This design was run with modified .lib files in place of the original ASAP7 PDK's. Gate delays, capacitances and power were changed (see the excerpt below), so these are not the results of the original ASAP7. The PDK's .lef, .gds and wire RC files are unchanged.

`src/rtl/rpi_if_pkg.sv`:
```
// ============================================================================
// rpi_if_pkg : shared encodings and defaults for the RPi <-> FPGA serial link
// Rev 1.0
// ============================================================================
`default_nettype none

package rpi_if_pkg;

    typedef enum logic [0:0] {
        IDLE  = 1'b0,
        SHIFT = 1'b1
    } rx_state_t;

    localparam int SYNC_STAGES     = 2;
    localparam int DEFAULT_WORD_W  = 16;
    localparam int DEFAULT_TIMEOUT = 1024;

endpackage

`default_nettype wire

```
`src/rtl/rpi_sync_edge.sv`:
```
// ============================================================================
// rpi_sync_edge : multi-flop pin synchronizer plus one edge-detect flop
// Rev 1.0
// ============================================================================
`default_nettype none

module rpi_sync_edge
    import rpi_if_pkg::*;
(
    input  logic clk_in,
    input  logic reset,
    input  logic async_in,
    output logic level,
    output logic rise,
    output logic fall
);

    // r_sync[0] is the metastability catcher; the top bit is the edge-detect flop
    logic [SYNC_STAGES:0] r_sync;

    always_ff @(posedge clk_in) begin
        if (reset) begin
            r_sync <= '1;
        end else begin
            r_sync <= {r_sync[SYNC_STAGES-1:0], async_in};
        end
    end

    assign level = r_sync[SYNC_STAGES-1];
    assign rise  = r_sync[SYNC_STAGES-1] & ~r_sync[SYNC_STAGES];
    assign fall  = ~r_sync[SYNC_STAGES-1] & r_sync[SYNC_STAGES];

endmodule

`default_nettype wire

```
`src/rtl/rpi_serial_rx.sv`:
```
// ============================================================================
// rpi_serial_rx : deserializes the RPi sclk/sdata/cs_n stream into words
// Rev 1.0
// ============================================================================
`default_nettype none

module rpi_serial_rx
    import rpi_if_pkg::*;
#(
    parameter int WORD_W  = DEFAULT_WORD_W,
    parameter int TIMEOUT = DEFAULT_TIMEOUT
) (
    input  logic              clk_in,
    input  logic              reset,
    input  logic              rpi_sclk,
    input  logic              rpi_sdata,
    input  logic              rpi_cs_n,
    output logic [WORD_W-1:0] rx_data,
    output logic              rx_valid,
    input  logic              rx_ready,
    output logic              busy,
    output logic              overrun,
    output logic              frame_error,
    input  logic              err_clear
);

    localparam int CNT_W = $clog2(WORD_W + 1);
    localparam int TMO_W = $clog2(TIMEOUT);

    logic w_sclk_rise, w_cs_level, w_cs_rise, w_data_level;
    logic w_unused_sclk_level, w_unused_sclk_fall, w_unused_cs_fall;
    logic w_unused_data_rise, w_unused_data_fall;

    rpi_sync_edge u_sync_sclk (
        .clk_in  (clk_in),
        .reset   (reset),
        .async_in(rpi_sclk),
        .level   (w_unused_sclk_level),
        .rise    (w_sclk_rise),
        .fall    (w_unused_sclk_fall)
    );

    rpi_sync_edge u_sync_cs (
        .clk_in  (clk_in),
        .reset   (reset),
        .async_in(rpi_cs_n),
        .level   (w_cs_level),
        .rise    (w_cs_rise),
        .fall    (w_unused_cs_fall)
    );

    rpi_sync_edge u_sync_data (
        .clk_in  (clk_in),
        .reset   (reset),
        .async_in(rpi_sdata),
        .level   (w_data_level),
        .rise    (w_unused_data_rise),
        .fall    (w_unused_data_fall)
    );

    rx_state_t         r_state, w_state_nxt;
    logic [CNT_W-1:0]  r_cnt, w_cnt_nxt;
    logic [TMO_W-1:0]  r_tmo, w_tmo_nxt;
    logic [WORD_W-1:0] r_shift, w_shift_nxt;
    logic              r_done, w_done_nxt;
    logic              w_abort;
    logic [WORD_W-1:0] r_rx_data;
    logic              r_rx_valid, r_busy, r_overrun, r_frame_error;
    logic              w_load;

    always_comb begin
        w_state_nxt = r_state;
        w_cnt_nxt   = r_cnt;
        w_tmo_nxt   = r_tmo;
        w_shift_nxt = r_shift;
        w_done_nxt  = 1'b0;
        w_abort     = 1'b0;
        case (r_state)
            IDLE: begin
                w_cnt_nxt = '0;
                w_tmo_nxt = '0;
                if (!w_cs_level) begin
                    w_state_nxt = SHIFT;
                end
            end
            SHIFT: begin
                if (w_cs_rise) begin
                    w_abort     = (r_cnt != '0);
                    w_cnt_nxt   = '0;
                    w_tmo_nxt   = '0;
                    w_state_nxt = IDLE;
                end else if (w_sclk_rise) begin
                    w_shift_nxt = {r_shift[WORD_W-2:0], w_data_level};
                    w_tmo_nxt   = '0;
                    if (r_cnt == CNT_W'(WORD_W - 1)) begin
                        w_cnt_nxt  = '0;
                        w_done_nxt = 1'b1;
                    end else begin
                        w_cnt_nxt = r_cnt + 1'b1;
                    end
                end else if (r_cnt != '0) begin
                    // stalled clock mid-word: abandon the partial word, stay in frame
                    if (r_tmo == TMO_W'(TIMEOUT - 1)) begin
                        w_abort   = 1'b1;
                        w_cnt_nxt = '0;
                        w_tmo_nxt = '0;
                    end else begin
                        w_tmo_nxt = r_tmo + 1'b1;
                    end
                end else begin
                    w_tmo_nxt = '0;
                end
            end
            default: w_state_nxt = IDLE;
        endcase
    end

    // a completed word is offered one cycle after the shift register fills
    assign w_load = r_done && (!r_rx_valid || rx_ready);

    always_ff @(posedge clk_in) begin
        if (reset) begin
            r_state       <= IDLE;
            r_cnt         <= '0;
            r_tmo         <= '0;
            r_shift       <= '0;
            r_done        <= 1'b0;
            r_busy        <= 1'b0;
            r_rx_data     <= '0;
            r_rx_valid    <= 1'b0;
            r_overrun     <= 1'b0;
            r_frame_error <= 1'b0;
        end else begin
            r_state <= w_state_nxt;
            r_cnt   <= w_cnt_nxt;
            r_tmo   <= w_tmo_nxt;
            r_shift <= w_shift_nxt;
            r_done  <= w_done_nxt;
            r_busy  <= (w_cnt_nxt != '0);
            if (w_load) begin
                r_rx_data <= r_shift;
            end
            if (w_load) begin
                r_rx_valid <= 1'b1;
            end else if (rx_ready) begin
                r_rx_valid <= 1'b0;
            end
            if (r_done && !w_load) begin
                r_overrun <= 1'b1;
            end else if (err_clear) begin
                r_overrun <= 1'b0;
            end
            if (w_abort) begin
                r_frame_error <= 1'b1;
            end else if (err_clear) begin
                r_frame_error <= 1'b0;
            end
        end
    end

    assign rx_data     = r_rx_data;
    assign rx_valid    = r_rx_valid;
    assign busy        = r_busy;
    assign overrun     = r_overrun;
    assign frame_error = r_frame_error;

endmodule

`default_nettype wire

```
`config.mk`:
```
export PLATFORM = asap7
export DESIGN_NAME = rpi_serial_rx
export DESIGN_NICKNAME = d
export VERILOG_FILES = /design/src/rtl/rpi_if_pkg.sv /design/src/rtl/rpi_sync_edge.sv /design/src/rtl/rpi_serial_rx.sv
export SDC_FILE = /design/constraint.sdc
export NUM_CORES = 1
export LEC_CHECK = 0
export BC_NLDM_LIB_FILES = /design/modified/asap7sc7p5t_AO_RVT_FF_nldm_211120.lib /design/modified/asap7sc7p5t_INVBUF_RVT_FF_nldm_220122.lib /design/modified/asap7sc7p5t_OA_RVT_FF_nldm_211120.lib /design/modified/asap7sc7p5t_SIMPLE_RVT_FF_nldm_211120.lib /design/modified/asap7sc7p5t_SEQ_RVT_FF_nldm_220123.lib
export BUFFER_PORTS_ARGS = -buffer_cell BUFx3_ASAP7_75t_R
export CORE_MARGIN = 3
export CORE_UTILIZATION = 48
export CORNER = BC
export DETAILED_ROUTE_END_ITERATION = 10
export PLACE_DENSITY = 0.71
export SLEW_MARGIN = 5
export SYNTH_ARGS = -nofsm -noshare
export SYNTH_HDL_FRONTEND = slang
export SYNTH_SLANG_ARGS = --single-unit
export TNS_END_PERCENT = 100
```
`constraint.sdc`:
```
# times in ps, capacitances in fF
create_clock -name clk_in -period 224 [get_ports clk_in]
set_input_delay 22.4 -clock clk_in [delete_from_list [all_inputs] [get_ports clk_in]]
set_output_delay 22.4 -clock clk_in [all_outputs]
set_load 1 [all_outputs]
```
`asap7_excerpts/config.mk`:
```
# From asap7/config.mk (excerpt)
# The design's config.mk overrides what is set with ?=.
export DONT_USE_CELLS          = *x1p*_ASAP7* *xp*_ASAP7*
export DONT_USE_CELLS          += SDF* ICG*
export PLACE_DENSITY ?= 0.60
export MIN_ROUTING_LAYER       ?= M2
export MIN_CLK_ROUTING_LAYER   ?= M4
export MAX_ROUTING_LAYER       ?= M7
```
`asap7_excerpts/tech.lef`:
```
# From asap7/lef/asap7_tech_1x_201209.lef (excerpt)
LAYER M1
  TYPE ROUTING ;
  DIRECTION VERTICAL ;
  PITCH 0.036 ;
  WIDTH 0.018 ;
END M1
LAYER M2
  TYPE ROUTING ;
  DIRECTION HORIZONTAL ;
  WIDTH 0.018 ;
  PITCH 0.045 0.036 ;
END M2
LAYER M3
  TYPE ROUTING ;
  DIRECTION VERTICAL ;
  PITCH 0.036 ;
  WIDTH 0.018 ;
END M3
LAYER M4
  TYPE ROUTING ;
  DIRECTION HORIZONTAL ;
  PITCH 0.048 ;
  WIDTH 0.024 ;
END M4
LAYER M5
  TYPE ROUTING ;
  DIRECTION VERTICAL ;
  PITCH 0.048 ;
  WIDTH 0.024 ;
END M5
LAYER M6
  TYPE ROUTING ;
  DIRECTION HORIZONTAL ;
  PITCH 0.064 ;
  WIDTH 0.032 ;
END M6
LAYER M7
  TYPE ROUTING ;
  DIRECTION VERTICAL ;
  PITCH 0.064 ;
  WIDTH 0.032 ;
  TYPE ROUTING ;
  DIRECTION VERTICAL ;
END M7
# From asap7/lef/asap7sc7p5t_28_R_1x_220121a.lef (excerpt)
SITE asap7sc7p5t
  CLASS CORE ;
  SIZE 0.054 BY 0.270 ;
END asap7sc7p5t
```
`asap7_excerpts/setRC.tcl`:
```
# From asap7/setRC.tcl (excerpt)
# kohm/um and fF/um, for estimates until the routed wires are extracted.
set_layer_rc -layer M2 -resistance 4.62311E-02 -capacitance 1.84542E-01
set_layer_rc -layer M3 -resistance 3.63251E-02 -capacitance 1.53955E-01
set_layer_rc -layer M4 -resistance 2.03083E-02 -capacitance 1.89434E-01
set_layer_rc -layer M5 -resistance 1.93005E-02 -capacitance 1.71593E-01
set_layer_rc -layer M6 -resistance 1.18619E-02 -capacitance 1.76146E-01
set_layer_rc -layer M7 -resistance 1.25311E-02 -capacitance 1.47030E-01
set_wire_rc -signal -resistance 3.23151E-02 -capacitance 1.73323E-01
set_wire_rc -clock -resistance 5.13971E-02 -capacitance 1.44549E-01
```
`asap7_excerpts/modified/cells.lib`:
```
/* modified .lib (not the original values) */
/* An excerpt, not the whole library; the values are the modified ones that the flow read. Cells:
   for some kinds of gate, the type with the most total area after synthesis (run 1). It also covers
   part of the worst setup path after synthesis (run 1). Delay tables are given for some arcs of
   that path, cut to the rows and columns near its slews and loads. Where several tables fit an
   arc's edges, the slowest sets its delay; tables that set no delay on this path are left out.
   Further tables are examples, with their first few index points only. Units and nominal
   conditions, the same in each file, are given once. Everything else is left out. */
/* /design/modified/asap7sc7p5t_AO_RVT_FF_nldm_211120.lib (modified) */
library (asap7sc7p5t_AO_RVT_FF_nldm_211120) {
  delay_model : table_lookup;
  capacitive_load_unit (1,ff);
  leakage_power_unit : "1pW";
  time_unit : "1ps";
  voltage_unit : "1V";
  nom_voltage : 0.77;
  lu_table_template (delay_template_7x7_x1) {
    variable_1 : input_net_transition;
    variable_2 : total_output_net_capacitance;
  }
  cell (AO32x2_ASAP7_75t_R) {
    area : 0.13122;
    pin (Y) {
      direction : output;
      function : "(A1 * A2 * A3) + (B1 * B2)";
      timing () {
        related_pin : "B2";
        timing_sense : positive_unate;
        timing_type : combinational;
        when : "(A1 * A2 * !A3 * B1)";
        cell_rise (delay_template_7x7_x1) {
          index_1 ("5, 10");
          index_2 ("1.44, 2.88, 5.76");
          values ( \
            "24.7025, 28.4038, 34.4261", \
            "25.8276, 29.5197, 35.5302" \
          );
        }
      }
    }
    pin (A1) {
      direction : input;
      capacitance : 0.691164;
    }
    pin (A2) {
      direction : input;
      capacitance : 0.577539;
    }
    pin (A3) {
      direction : input;
      capacitance : 0.636174;
    }
    pin (B1) {
      direction : input;
      capacitance : 0.599452;
    }
    pin (B2) {
      direction : input;
      capacitance : 0.545666;
    }
  }
  cell (AOI211x1_ASAP7_75t_R) {
    area : 0.17496;
    leakage_power () {
      value : 30.1385;
    }
    pin (Y) {
      direction : output;
      function : "(!A1 * !B * !C) + (!A2 * !B * !C)";
    }
    pin (A1) {
      direction : input;
      capacitance : 1.1264;
    }
    pin (A2) {
      direction : input;
      capacitance : 1.22631;
    }
    pin (B) {
      direction : input;
      capacitance : 1.19934;
    }
    pin (C) {
      direction : input;
      capacitance : 1.30341;
    }
  }
}
/* /design/modified/asap7sc7p5t_INVBUF_RVT_FF_nldm_220122.lib (modified) */
library (asap7sc7p5t_INVBUF_RVT_FF_nldm_211120) {
  lu_table_template (delay_template_7x7_x1) {
    variable_1 : input_net_transition;
    variable_2 : total_output_net_capacitance;
  }
  cell (BUFx2_ASAP7_75t_R) {
    area : 0.0729;
    leakage_power () {
      value : 64.3642;
    }
    pin (Y) {
      direction : output;
      function : "A";
    }
    pin (A) {
      direction : input;
      capacitance : 0.484715;
    }
  }
  cell (BUFx6f_ASAP7_75t_R) {
    area : 0.1458;
    pin (Y) {
      direction : output;
      function : "A";
      timing () {
        related_pin : "A";
        timing_sense : positive_unate;
        timing_type : combinational;
        cell_fall (delay_template_7x7_x1) {
          index_1 ("10, 20");
          index_2 ("2.88, 5.76");
          values ( \
            "20.7159, 23.2254", \
            "25.4829, 28.0313" \
          );
        }
      }
    }
    pin (A) {
      direction : input;
      capacitance : 1.11985;
    }
  }
  cell (INVx1_ASAP7_75t_R) {
    area : 0.04374;
    leakage_power () {
      value : 13.3726;
    }
    pin (Y) {
      direction : output;
      function : "!A";
      timing () {
        related_pin : "A";
        timing_sense : negative_unate;
        timing_type : combinational;
        cell_rise (delay_template_7x7_x1) {
          index_1 ("5, 10, 20");
          index_2 ("0.72, 1.44");
          values ( \
            "6.74396, 9.30826", \
            "8.66312, 11.4919", \
            "11.3791, 15.1365" \
          );
        }
      }
    }
    pin (A) {
      direction : input;
      capacitance : 0.834134;
    }
  }
}
/* /design/modified/asap7sc7p5t_OA_RVT_FF_nldm_211120.lib (modified) */
library (asap7sc7p5t_OA_RVT_FF_nldm_211120) {
  lu_table_template (delay_template_7x7_x1) {
    variable_1 : input_net_transition;
    variable_2 : total_output_net_capacitance;
  }
  power_lut_template (power_template_7x7_x1) {
    variable_1 : input_transition_time;
    variable_2 : total_output_net_capacitance;
  }
  cell (OA211x2_ASAP7_75t_R) {
    area : 0.11664;
    leakage_power () {
      value : 80.2051;
    }
    pin (Y) {
      direction : output;
      function : "(A1 * B * C) + (A2 * B * C)";
      timing () {
        related_pin : "A1";
        timing_sense : positive_unate;
        timing_type : combinational;
        cell_rise (delay_template_7x7_x1) {
          index_1 ("5, 10");
          index_2 ("1.44, 2.88");
          values ( \
            "18.9718, 21.7986", \
            "20.3631, 23.0961" \
          );
        }
      }
      internal_power () {
        related_pin : "C";
        when : "(!A1 * A2 * B)";
        rise_power (power_template_7x7_x1) {
          index_1 ("5, 10, 20");
          index_2 ("1.44, 2.88, 5.76");
          values ( \
            "0.309595, 0.317688, 0.330145", \
            "0.306724, 0.314543, 0.327108", \
            "0.30316, 0.309766, 0.313619" \
          );
        }
      }
    }
    pin (A1) {
      direction : input;
      capacitance : 0.606106;
    }
    pin (A2) {
      direction : input;
      capacitance : 0.638869;
    }
    pin (B) {
      direction : input;
      capacitance : 0.489459;
    }
    pin (C) {
      direction : input;
      capacitance : 0.500932;
    }
  }
}
/* /design/modified/asap7sc7p5t_SIMPLE_RVT_FF_nldm_211120.lib (modified) */
library (asap7sc7p5t_SIMPLE_RVT_FF_nldm_250407) {
  lu_table_template (delay_template_7x7) {
    variable_1 : input_net_transition;
    variable_2 : total_output_net_capacitance;
  }
  power_lut_template (power_template_7x7) {
    variable_1 : input_transition_time;
    variable_2 : total_output_net_capacitance;
  }
  cell (AND3x1_ASAP7_75t_R) {
    area : 0.08748;
    cell_leakage_power : 37.3997;
    leakage_power () {
      value : 37.3997;
    }
    pin (Y) {
      direction : output;
      function : "(A * B * C)";
      timing () {
        related_pin : "A";
        timing_sense : positive_unate;
        timing_type : combinational;
        cell_rise (delay_template_7x7) {
          index_1 ("5, 10");
          index_2 ("0.72, 1.44");
          values ( \
            "16.6758, 19.386", \
            "18.0052, 20.7004" \
          );
        }
      }
    }
    pin (A) {
      direction : input;
      capacitance : 0.659855;
    }
    pin (B) {
      direction : input;
      capacitance : 0.618571;
    }
    pin (C) {
      direction : input;
      capacitance : 0.651871;
    }
  }
  cell (NAND2x1_ASAP7_75t_R) {
    area : 0.08748;
    cell_leakage_power : 51.8462;
    leakage_power () {
      value : 51.8462;
    }
    pin (Y) {
      direction : output;
      function : "(!A) + (!B)";
      timing () {
        related_pin : "A";
        timing_sense : negative_unate;
        timing_type : combinational;
        cell_rise (delay_template_7x7) {
          index_1 ("5, 10, 20");
          index_2 ("0.72, 1.44");
          values ( \
            "7.44474, 9.36691", \
            "9.01822, 10.9519", \
            "11.8025, 14.1033" \
          );
        }
      }
      internal_power () {
        related_pin : "B";
        rise_power (power_template_7x7) {
          index_1 ("5, 10, 20");
          index_2 ("0.72, 1.44, 2.88");
          values ( \
            "0.419567, 0.458722, 0.494549", \
            "0.38267, 0.416641, 0.456155", \
            "0.369626, 0.389949, 0.417213" \
          );
        }
      }
    }
    pin (A) {
      direction : input;
      capacitance : 1.26241;
    }
    pin (B) {
      direction : input;
      capacitance : 1.26424;
    }
  }
  cell (NOR2x2_ASAP7_75t_R) {
    area : 0.1458;
    cell_leakage_power : 71.5637;
    leakage_power () {
      value : 71.5637;
    }
    pin (Y) {
      direction : output;
      function : "(!A * !B)";
      timing () {
        related_pin : "B";
        timing_sense : negative_unate;
        timing_type : combinational;
        cell_rise (delay_template_7x7) {
          index_1 ("20, 40");
          index_2 ("1.44, 2.88, 5.76, 11.52");
          values ( \
            "12.9605, 16.8533, 23.156, 33.712", \
            "16.2992, 21.3455, 29.596, 42.4376" \
          );
        }
      }
    }
    pin (A) {
      direction : input;
      capacitance : 2.44564;
    }
    pin (B) {
      direction : input;
      capacitance : 2.58283;
    }
  }
  cell (OR3x2_ASAP7_75t_R) {
    area : 0.10206;
    pin (Y) {
      direction : output;
      function : "(A) + (B) + (C)";
      timing () {
        related_pin : "B";
        timing_sense : positive_unate;
        timing_type : combinational;
        cell_fall (delay_template_7x7) {
          index_1 ("20, 40");
          index_2 ("5.76, 11.52");
          values ( \
            "35.892, 44.0619", \
            "40.3001, 48.4901" \
          );
        }
      }
    }
    pin (A) {
      direction : input;
      capacitance : 0.752757;
    }
    pin (B) {
      direction : input;
      capacitance : 0.705104;
    }
    pin (C) {
      direction : input;
      capacitance : 0.739919;
    }
  }
  cell (OR4x1_ASAP7_75t_R) {
    area : 0.10206;
    cell_leakage_power : 45.7544;
    leakage_power () {
      value : 45.7544;
    }
    pin (Y) {
      direction : output;
      function : "(A) + (B) + (C) + (D)";
    }
    pin (A) {
      direction : input;
      capacitance : 0.755469;
    }
    pin (B) {
      direction : input;
      capacitance : 0.705692;
    }
    pin (C) {
      direction : input;
      capacitance : 0.704184;
    }
    pin (D) {
      direction : input;
      capacitance : 0.725009;
    }
  }
  cell (XNOR2x2_ASAP7_75t_R) {
    area : 0.16038;
    cell_leakage_power : 78.7262;
    leakage_power () {
      value : 78.7262;
    }
    pin (Y) {
      direction : output;
      function : "(A * B) + (!A * !B)";
      timing () {
        related_pin : "A";
        timing_sense : non_unate;
        timing_type : combinational;
        cell_rise (delay_template_7x7) {
          index_1 ("5, 10, 20");
          index_2 ("1.44, 2.88");
          values ( \
            "22.1868, 24.6129", \
            "23.423, 25.8549", \
            "25.5868, 28.0156" \
          );
        }
      }
    }
    pin (A) {
      direction : input;
      capacitance : 1.33116;
    }
    pin (B) {
      direction : input;
      capacitance : 1.24764;
    }
  }
}
/* /design/modified/asap7sc7p5t_SEQ_RVT_FF_nldm_220123.lib (modified) */
library (asap7sc7p5t_SEQ_RVT_FF_nldm_220123) {
  lu_table_template (delay_template_7x7) {
    variable_1 : input_net_transition;
    variable_2 : total_output_net_capacitance;
  }
  power_lut_template (passive_power_template_7x1) {
    variable_1 : input_transition_time;
  }
  cell (DFFHQNx1_ASAP7_75t_R) {
    area : 0.2916;
    leakage_power () {
      value : 105.489;
    }
    pin (QN) {
      direction : output;
      function : "IQN";
      timing () {
        related_pin : "CLK";
        timing_sense : non_unate;
        timing_type : rising_edge;
        cell_fall (delay_template_7x7) {
          index_1 ("5, 10");
          index_2 ("0.72, 1.44");
          values ( \
            "40.2762, 44.7362", \
            "42.1825, 46.6464" \
          );
        }
      }
    }
    pin (CLK) {
      direction : input;
      capacitance : 0.579431;
      internal_power () {
        when : "(!D * !QN)";
        fall_power (passive_power_template_7x1) {
          index_1 ("5, 10, 20");
          values ( \
            "1.2117, 1.20192, 1.19321" \
          );
        }
      }
    }
    pin (D) {
      direction : input;
      capacitance : 0.689698;
    }
    ff (IQN,IQNN) {
      clocked_on : "CLK";
      next_state : "!D";
    }
  }
}
```
Results with the modified .lib:
# ---- The excerpt's cells in the synthesized netlist (run 1)
# cell n area_um2
set synth_cells_by_type {}
lappend synth_cells_by_type {DFFHQNx1 61 17.788}
lappend synth_cells_by_type {OA211x2 32 3.732}
lappend synth_cells_by_type {NAND2x1 39 3.412}
lappend synth_cells_by_type {INVx1 42 1.837}
lappend synth_cells_by_type {OR4x1 7 0.714}
lappend synth_cells_by_type {AND3x1 7 0.612}
lappend synth_cells_by_type {BUFx2 8 0.583}
lappend synth_cells_by_type {XNOR2x2 3 0.481}
lappend synth_cells_by_type {BUFx6f 3 0.437}
lappend synth_cells_by_type {NOR2x2 3 0.437}
lappend synth_cells_by_type {AOI211x1 2 0.350}
lappend synth_cells_by_type {OR3x2 2 0.204}
lappend synth_cells_by_type {AO32x2 1 0.131}
lappend synth_cells_by_type {{types not in the excerpt (19)} 48 5.001}
lappend synth_cells_by_type {{all cells} 258 35.721}

# ---- Cell delays on the worst setup path before layout (run 1)
# Ideal clock, no wire load.
dict set report synth_launch {
  path_kind {reg2reg}
  launch_clk_at_ps 0.0
}
# cell pins edge_in_out in_slew_ps fanout output_load_fF arc_delay_ps
set synth_arcs {}
lappend synth_arcs {DFFHQNx1 CLK->QN rise->fall 0.0 1 1.12 40.8}
lappend synth_arcs {BUFx6f A->Y fall->fall 19.2 5 4.56 26.6}
lappend synth_arcs {OR5x2 A->Y fall->fall 11.8 5 4.03 40.7}
lappend synth_arcs {OR3x2 B->Y fall->fall 21.8 5 6.05 36.7}
lappend synth_arcs {NOR2x2 B->Y fall->rise 22.7 4 3.45 18.8}
lappend synth_arcs {AO21x1 B->Y rise->rise 24.4 1 0.55 16.7}
lappend synth_arcs {AO32x2 B2->Y rise->rise 8.5 1 0.69 23.6}
dict set report synth_capture {
  t_arrival_ps 203.8
  t_required_ps 204.9
  setup_slack_ps 1.1
}

Results with the modified .lib:
==> out/metrics.yaml, run 1 <==
power:
  vdd_ir_drop_max_uv: 6130
  leakagePower_uw: 0.0205
  powerDensity_mw_per_mm2: 24500
  finalPower_uw: 1050
synthesis:
  synth-seq-cells: 61
  ys_seq_area_share_pct: 49.8
  syn_nets: 265
  synth_cell_types: 32
  avgSynthCellArea_um2: 0.138
  syn_area_um2: 35.7
  synth_warnings: 1
  synthCells: 258
timing:
  setup_viol: 0
  fin_skew_ps: 6.17
  relSlewSlack_pct: 78.7
  fmax_ghz: 4.58
  hold_viol: 0
  whs_ps: 18.8
  tightest_slew_ps: 68.1
  fin_crit_sh_pct: 97.4
  finalMaxSlewViolations: 0
  post-route-min-period_ps: 218
  fin_tns_setup_ps: 0
  grt_setup_unrepaired: "false"
run_status:
  status: "finished, final reports clean"
routing:
  routed_wl_um: 568
  vias_per_cell: 5.80
  first_pass_iters: 4
  antenna_left: 0
  routedWlPerCell_um: 1.49
  drt_iter0_markers: 86
  drc: 0
  vias: 2211
clock_network:
  cts_buffer_depth: 2
  cts.clk_slew.worst_paths_ps: 40
  cts_buffers: 9
  cts_resized: 0
  cts_max_level: 3
  clk_latency_ps: 72
  root_buffer: "BUFx2"
  cts_tree: "built"
  clock-sinks: 61
finish:
  drive_gt1_share_pct: 42.9
  area_delta_synth_final_pct: 19.8
  fin_area_um2: 42.8
  final_util_pct: 59.5
  diodes: 0
  fin_nets: 321
  fill_cells: 387
run:
  drv_cap: 0
floorplanning:
  core_area_um2: 71.9
  rows: 31
  start_util_pct: 49.7
  die_h_um: 14.6
  dieArea_um2: 214
  die_w_um: 14.6
  pin_count: 27
worst_setup_path:
  slowest_stage: "DFFHQNx1"
  reg2regPathDepth: 5
  critPathMaxStageDelay_ps: 57
  crit_chain: "OR5x2 > OR3x2 > NOR2x2 > AO21x1 > AO32x2"
  start_kind: "flip-flop"
  crit_fanout: 5
  crit_required_ps: 284
  end_kind: "flip-flop"
  crit_type: "reg -> reg"
  arrival_ps: 278
place:
  gp_congestion: 0.508
  numPortBuffers: 26
  dpl-instance-area_um2: 40.3
  dp_hpwl_um: 415
min_path:
  hold_depth: 5
  hp-class: "in -> reg"
global_route:
  gr-usage-all-layers_pct: 3.39
  grt_max_degree: 42
  grt_pass1_vias: 2165
  grt_overflow: 0
  grt_pass1_wl_um: 935
[report_power, final]
part	internal [uW]	leakage [uW]	total [uW]	switching, uW
combinational	19.8	0.0130	34.0	14.2
clock	152	0.000579	326	173
sequential	684	0.00687	687	3.22
total	856	0.0205	1050	191
[cell families (layout without fill, tap and decap cells)]
family	Yosys count	in the layout	synth area share [%]
flip-flops	61	61	49.8
XOR/XNOR	6	6	2.69
buffers and inverters	58	119	9.22
AND/OR/NAND/NOR	86	86	22.4
AO/OA/AOI/OAI	47	47	15.8
[state kept, by name (all words and copies together), names as in the netlist]
signal	flops
r_done	1
r_shift	16
r_tmo	10
rx_valid	1
overrun	1
u_sync_sclk.r_sync	3
r_state	1
r_cnt	5
u_sync_data.r_sync	2
u_sync_cs.r_sync	3
frame_error	1
busy	1
rx_data	16
[synth_stat cells (all sizes together)]
cell type  count  area [um2]
DFFHQN        61        17.8
INV           43        1.92
NAND2         40        3.56
OA211         32        3.73
BUF           15        1.37
OR3           10       0.904
AND3           7       0.612
OR4            7       0.714
AND2           6       0.525
NOR2           6       0.700
OR2            5       0.437
OAI21          3       0.350
XNOR2          3       0.481
XOR2           3       0.481
AND4           2       0.204
AO21           2       0.175
AO32           2       0.248
AOI211         2       0.350
AOI21          2       0.233
OA21           2       0.204
OR5            2       0.248
AND5           1       0.117
AOI22          1       0.146
OA31           1       0.219
[routing by layer]
metal	wire [um]	part of all wire, %	GRT usage (%)
M7	0	0	0
M6	0	0	0
M5	18	3.2	1.35
M4	37	6.5	1.77
M3	278	49	6.69
M2	232	41	6.76
[what timing repair did]
action | CTS | global route
endpoints found under the hold margin | 11 | 2
hold buffers | 15 | 1
setup endpoints to repair | 0 | 1
setup buffers | 0 | 0
[metrics by stage]
stage / cells / worst slack [ps]
2_1_floorplan: 258 / 1.11
4_1_cts: 380 / 6.26
6_report: 381 / 5.86
3_3_place_gp: 349 / 11.3
3_5_place_dp: 349 / 9.32
5_1_grt: 381 / 0.0178
[cell usage in the layout, fill, tap and decap left out, drive strengths merged]
master  Yosys  layout
AND2        6       6
AND3        7       7
AND4        2       2
AND5        1       1
AO21        2       2
AO32        2       2
AOI21       2       2
AOI211      2       2
AOI22       1       1
BUF        15      70
DFFHQN     61      61
INV        43      49
NAND2      40      40
NOR2        6       6
OA21        2       2
OA211      32      32
OA31        1       1
OAI21       3       3
OR2         5       5
OR3        10      10
OR4         7       7
OR5         2       2
XNOR2       3       3
XOR2        3       3
[path summary, 6_finish.rpt]
check | start | end | slack, ps
setup reg to reg | r_tmo[4]$_SDFF_PP0_ | frame_error$_SDFFE_PP0P_ | 6
hold / removal | reset | u_sync_data.r_sync[1]$_SDFF_PP1_ | 19
hold reg to reg | u_sync_cs.r_sync[0]$_SDFF_PP1_ | u_sync_cs.r_sync[1]$_SDFF_PP1_ | 34
setup / recovery | r_tmo[4]$_SDFF_PP0_ | frame_error$_SDFFE_PP0P_ | 6
[worst max-delay path, delay by kind of cell, from the launching register on]
| kind | cells | cell delay, ps |
|---|---|---|
| AND/OR/NAND/NOR | 3 | 107 |
| AO/OA/AOI/OAI | 2 | 42 |
| flip-flops | 1 | 57 |
[layout make-up]
type | instances | area [um2] | share of cell area (%)
sequential | 61 | 17.8 | 41.6
multi-input combinational | 139 | 14.6 | 34.2
timing repair buffer | 60 | 5.31 | 12.4
inverter | 43 | 1.92 | 4.50
tap | 62 | 1.81 | 4.22
clock buffer | 10 | 0.889 | 2.08
clock inverter | 6 | 0.437 | 1.02
Note: power is estimated with default switching activity, not from simulation.
==> run 2, diff against run 1 <==
Settings changed: RECOVER_POWER from default to 50.
Results with the modified .lib:
==> run 2 against run 1 <==
Total power hardly changed. Sequential share of layout area grew 0.24 points. Combinational power barely moved. Final cell count unchanged. Sequential power barely moved. Critical path type unchanged. Critical endpoint unchanged. Largest cell class unchanged.
==> out/metrics.yaml, run 2 (same netlist as run 1, synthesis figures left out) <==
power:
  finalPower_uw: 1050
  powerDensity_mw_per_mm2: 24600
  leakagePower_uw: 0.0201
  p_switching_uw: 191
  swShare_pct: 18.2
  pwr-share-seq_pct: 65.7
  combPwrFrac_pct: 3.2
  vdd_ir_drop_max_uv: 6130
  power_frac_clock_pct: 31.1
  intPower_uw: 856
routing:
  m2Wirelength_um: 232
  routed_wl_um: 568
  drc: 0
  drt_iter0_markers: 84
  dr_wl_m4_um: 38
  vias: 2215
  first_pass_iters: 4
  routedWlPerCell_um: 1.49
  wl_m3_um: 278
  antenna_left: 0
  vias_per_cell: 5.81
run_status:
  status: "finished, final reports clean"
clock_network:
  clock-sinks: 61
  cts_max_level: 3
  root_buffer: "BUFx2"
  cts_buffers: 9
  cts_tree: "built"
  cts_resized: 0
  clk_latency_ps: 72
  cts_buffer_depth: 2
  cts.clk_slew.worst_paths_ps: 41
min_path:
  hp-class: "in -> reg"
  hold_depth: 5
global_route:
  grtUsagem3_pct: 6.69
  top_usage_layer: "M2"
  gr-usage-m2_pct: 6.76
  grt_overflow: 0
  grt_pass1_vias: 2165
  grtUsagem4_pct: 1.77
  grt_pass1_wl_um: 935
  grt_max_degree: 42
  gr-usage-all-layers_pct: 3.39
worst_setup_path:
  start_kind: "flip-flop"
  end_kind: "flip-flop"
  crit_fanout: 5
  arrival_ps: 278
  slowest_stage: "DFFHQNx1"
  crit_required_ps: 284
  reg2regPathDepth: 5
  crit_type: "reg -> reg"
  crit_chain: "OR5x2 > OR3x2 > NOR2x2 > AO21x1 > AO32x2"
  critPathMaxStageDelay_ps: 57
timing:
  fin_crit_sh_pct: 97.3
  relSlewSlack_pct: 78.8
  fin_tns_setup_ps: 0
  hold_viol: 0
  setup_viol: 0
  fin_skew_ps: 6.25
  finalMaxSlewViolations: 0
  post-route-min-period_ps: 218
  grt_setup_unrepaired: "false"
  tightest_slew_ps: 67.8
  fmax_ghz: 4.59
run:
  drv_cap: 0
floorplanning:
  core_area_um2: 71.9
  dieArea_um2: 214
  start_util_pct: 49.7
  die_w_um: 14.6
  pin_count: 27
  die_h_um: 14.6
  rows: 31
place:
  dp_hpwl_um: 415
  numPortBuffers: 26
  gp_congestion: 0.508
finish:
  fin_nets: 321
  mostFrequentLayoutCells: "61 x DFFHQNx1, 42 x INVx1, 39 x NAND2x1, 38 x BUFx2, 32 x OA211x2"
  diodes: 0
  area_delta_synth_final_pct: 19.1
  drive_gt1_share_pct: 42.6
  final_common_cell: "DFFHQNx1"
run 2: worst max-delay path: cells and delay by family (launching register included):
family	cells	cell delay [ps]
flip-flops	1	57
AO/OA/AOI/OAI	2	42
AND/OR/NAND/NOR	3	107
run 2: per-layer routing:
metal  part of all wire, %  up-vias
M1                       -      962
M2                      41     1164
M3                      49       61
M4                     6.7       26
M5                     3.5        2
M6                       0        0
M7                       0        -
run 2: final cells by class:
| type | count | area (um2) |
|---|---|---|
| Inverter | 43 | 1.92 |
| Sequential cell | 61 | 17.8 |
| Clock inverter | 6 | 0.437 |
| Tap cell | 62 | 1.81 |
| Fill cell | 391 | 29.3 |
| Multi-Input combinational cell | 139 | 14.6 |
| Clock buffer | 10 | 0.889 |
| Timing Repair Buffer | 60 | 5.12 |
run 2: metrics by stage:
stage / instances / utilization (%) / worst slack, ps / instance area [um2] / hold WS [ps]
after floorplan: 258 / - / 1.11 / 35.7 / 25.3
after global placement: 349 / 56.1 / 11.3 / 40.3 / 37.8
after detailed placement: 349 / 56.1 / 9.32 / 40.3 / 38.2
after CTS: 380 / 59.4 / 6.26 / 42.7 / 2.31
after global routing: 381 / 59.2 / 0.0175 / 42.5 / 16.5
final: 381 / 59.2 / 6.04 / 42.5 / 20.3
run 2: repair_timing:
| action | 4_1_cts | 5_1_grt |
|---|---|---|
| setup endpoints to repair | 0 | 1 |
| setup buffers | 0 | 0 |
| endpoints found under the hold margin | 11 | 2 |
| hold buffers | 15 | 1 |
run 2: worst paths after layout:
check / startpoint / to / slack [ps]
setup / recovery: r_tmo[4]$_SDFF_PP0_ / frame_error$_SDFFE_PP0P_ / 6
hold / removal: err_clear / frame_error$_SDFFE_PP0P_ / 20
setup reg to reg: r_tmo[4]$_SDFF_PP0_ / frame_error$_SDFFE_PP0P_ / 6
hold reg to reg: u_sync_cs.r_sync[0]$_SDFF_PP1_ / u_sync_cs.r_sync[1]$_SDFF_PP1_ / 34
run 2: power by group through the flow:
stage               registers, uW  logic, uW  clock network [uW]
finish                        687       33.8                 326
detailed placement            713       26.2                   0
floorplan                     712       19.9                   0
global placement              713       26.0                   0
global route                  689       35.1                 343
CTS                           688       33.4                 330
==> run 3, diff against run 2 <==
Settings changed: ABC_AREA from default to 1.
Results with the modified .lib:
==> run 3 against run 2 <==
Cell area is 3.4% higher. Clock-buffer cell count is 3 higher. Maximum frequency is 2.5% higher. Utilization is 1.2 points higher. Largest cell class unchanged.
==> out/metrics.yaml, run 3 <==
min_path:
  worstHoldStart: "err_clear"
  hp-class: "in -> reg"
  min_to: "frame_error$_SDFFE_PP0P_"
  hold_depth: 5
global_route:
  grt_pass1_wl_um: 971
  grt_max_degree: 32
  grt_overflow: 0
  gr-usage-all-layers_pct: 3.51
  grt_pass1_vias: 2105
power:
  pwr-share-seq_pct: 60.2
  leakagePower_uw: 0.0200
  intPower_uw: 958
  power_frac_clock_pct: 35.8
  combPwrFrac_pct: 4.0
  vdd_ir_drop_max_uv: 5520
  powerDensity_mw_per_mm2: 25900
  p_switching_uw: 184
  swShare_pct: 16.1
finish:
  final_common_cell: "DFFHQNx1"
  fill_cells: 392
  drive_gt1_share_pct: 38.5
  fin_area_um2: 44.0
  fin_nets: 329
  mostFrequentLayoutCells: "61 x DFFHQNx1, 47 x BUFx2, 32 x INVx1, 31 x NAND2x1, 19 x OA211x2"
  area_delta_synth_final_pct: 19.4
  diodes: 0
place:
  dp_hpwl_um: 436
  gp_congestion: 0.506
  numPortBuffers: 26
  dp_worst_setup_slack_ps: 6.05
  dpl-instance-area_um2: 41.2
timing:
  tightest_slew_ps: 107
  fin_crit_sh_pct: 94.9
  post-route-min-period_ps: 213
  grt_setup_unrepaired: "false"
  relSlewSlack_pct: 66.5
  hold_viol: 0
  finalMaxSlewViolations: 0
  fin_tns_setup_ps: 0
  setup_viol: 0
  fin_skew_ps: 5.84
  fmax_ghz: 4.70
  worst_slack_ps: 11.4
worst_setup_path:
  r2r_start: "r_tmo[3]$_SDFF_PP0_"
  critPathMaxStageDelay_ps: 63
  ff2ff_setup_slack_ps: 11
  arrival_ps: 272
  end_kind: "flip-flop"
  slowest_stage: "DFFHQNx1"
  start_kind: "flip-flop"
  crit_chain: "NOR2x1 > AND2x2 > NAND3x1 > BUFx3 > AOI21x1 > NAND2x1 > OA21x2"
  crit_required_ps: 283
  r2r-end: "busy$_SDFF_PP0_"
  crit_fanout: 5
  crit_type: "reg -> reg"
  reg2regPathDepth: 7
floorplanning:
  dieArea_um2: 218
  pin_count: 27
  die_w_um: 14.8
  start_util_pct: 50.6
  die_h_um: 14.8
  core_area_um2: 72.8
  rows: 31
clock_network:
  clk_latency_ps: 70
  cts_buffer_depth: 2
  clock-sinks: 61
  cts_max_level: 3
  cts.clk_slew.worst_paths_ps: 39
  cts_tree: "built"
  cts_buffers: 9
  root_buffer: "BUFx2"
synthesis:
  synthFlopType: "DFFHQNx1"
  synth_top_area_cell: "DFFHQNx1"
  synthCells: 266
  syn_nets: 273
  avgSynthCellArea_um2: 0.138
  ys_seq_area_share_pct: 48.3
  syn_area_um2: 36.8
  synth-seq-cells: 61
  synthTopCellsByCount: "61 x DFFHQNx1, 32 x INVx1, 31 x NAND2x1, 19 x OA211x2, 18 x AOI21x1"
  yosysMostFrequentCell: "DFFHQNx1"
  synth_cell_types: 29
  synth_top_area_share_pct: 48.3
  ys_top_cells_by_area: "DFFHQNx1 48%, NAND2x1 7.4%, OA211x2 6.0%"
  synth_warnings: 1
  synthArstFlopShare_pct: 0
routing:
  first_pass_iters: 2
  routed_wl_um: 606
  antenna_left: 0
  routedWlPerCell_um: 1.56
  drt_iter0_markers: 25
  vias_per_cell: 5.81
  drc: 0
  vias: 2260
run_status:
  status: "finished, final reports clean"
run:
  drv_cap: 0
-- run 3: power groups by stage --
stage / Sequential (uW) / Combinational, uW / Clock, uW
2_1_floorplan: 712 / 31.0 / 0
5_1_grt: 688 / 47.4 / 425
4_1_cts: 687 / 42.6 / 412
3_5_place_dp: 713 / 37.3 / 0
3_3_place_gp: 713 / 37.1 / 0
6_report: 687 / 45.6 / 409
-- run 3: worst max path at each step --
stage / slack, ps / start / endpoint
global route: 3 / r_state$_SDFF_PP0_ / r_shift[5]$_SDFFE_PP0P_
floorplan: 3 / r_tmo[0]$_SDFF_PP0_ / r_tmo[4]$_SDFF_PP0_
global placement: 8 / u_sync_sclk.r_sync[1]$_SDFF_PP1_ / r_shift[7]$_SDFFE_PP0P_
detailed placement: 6 / u_sync_sclk.r_sync[1]$_SDFF_PP1_ / r_shift[6]$_SDFFE_PP0P_
CTS: 1 / u_sync_sclk.r_sync[1]$_SDFF_PP1_ / r_shift[5]$_SDFFE_PP0P_
finish: 11 / r_tmo[3]$_SDFF_PP0_ / busy$_SDFF_PP0_
-- run 3: per-stage QoR --
step / hold slack [ps] / utilization [%] / std cells / power [uW]
final: 6.48 / 60.4 / 389 / 1140
after global routing: 2.30 / 60.4 / 389 / 1160
after CTS: 0.246 / 59.9 / 381 / 1140
after detailed placement: 38.1 / 56.6 / 355 / 750
after global placement: 38.0 / 56.6 / 355 / 750
after floorplan: 25.3 / - / 266 / 743
-- run 3: logic make-up (layout without fill, tap and decap cells) --
kind of cell	after synthesis	in the layout	synth area share [%]
and+or+nand+nor	83	83	20.7
AOI/OAI and AO/OA	67	67	20.3
DFF	61	61	48.3
buffers and inverters	49	110	8.08
xor gates and xnor gates	6	6	2.61
-- run 3: final cells by class --
type | instances | area [um2] | area share, %
tap | 62 | 1.81 | 4.11
multi-input combinational | 156 | 16.1 | 36.5
clock inverter | 3 | 0.219 | 0.497
inverter | 34 | 1.53 | 3.48
timing repair buffer | 60 | 5.13 | 11.7
clock buffer | 13 | 1.44 | 3.28
sequential | 61 | 17.8 | 40.4
-- run 3: timing repair --
action,in CTS,in global routing
resized for setup,0,2
setup endpoints to repair,15,16
hold endpoints to repair,6,3
setup buffers,1,4
pin swaps,0,2
gates cloned,0,1
hold buffers,9,3
-- run 3: critical path, delay by kind of cell, from the launching register on --
family	cells	cell delay, ps
AOI/OAI and AO/OA	2	32
DFF	1	63
and+or+nand+nor	4	72
buffers and inverters	1	33
-- run 3: routing by layer --
layer	up-vias	GRT usage, %	routed length, um
M7	-	0	0
M6	0	0	0
M5	0	1.42	22
M4	25	1.96	50
M3	63	6.70	300
M2	1195	7.06	232
M1	977	-	-
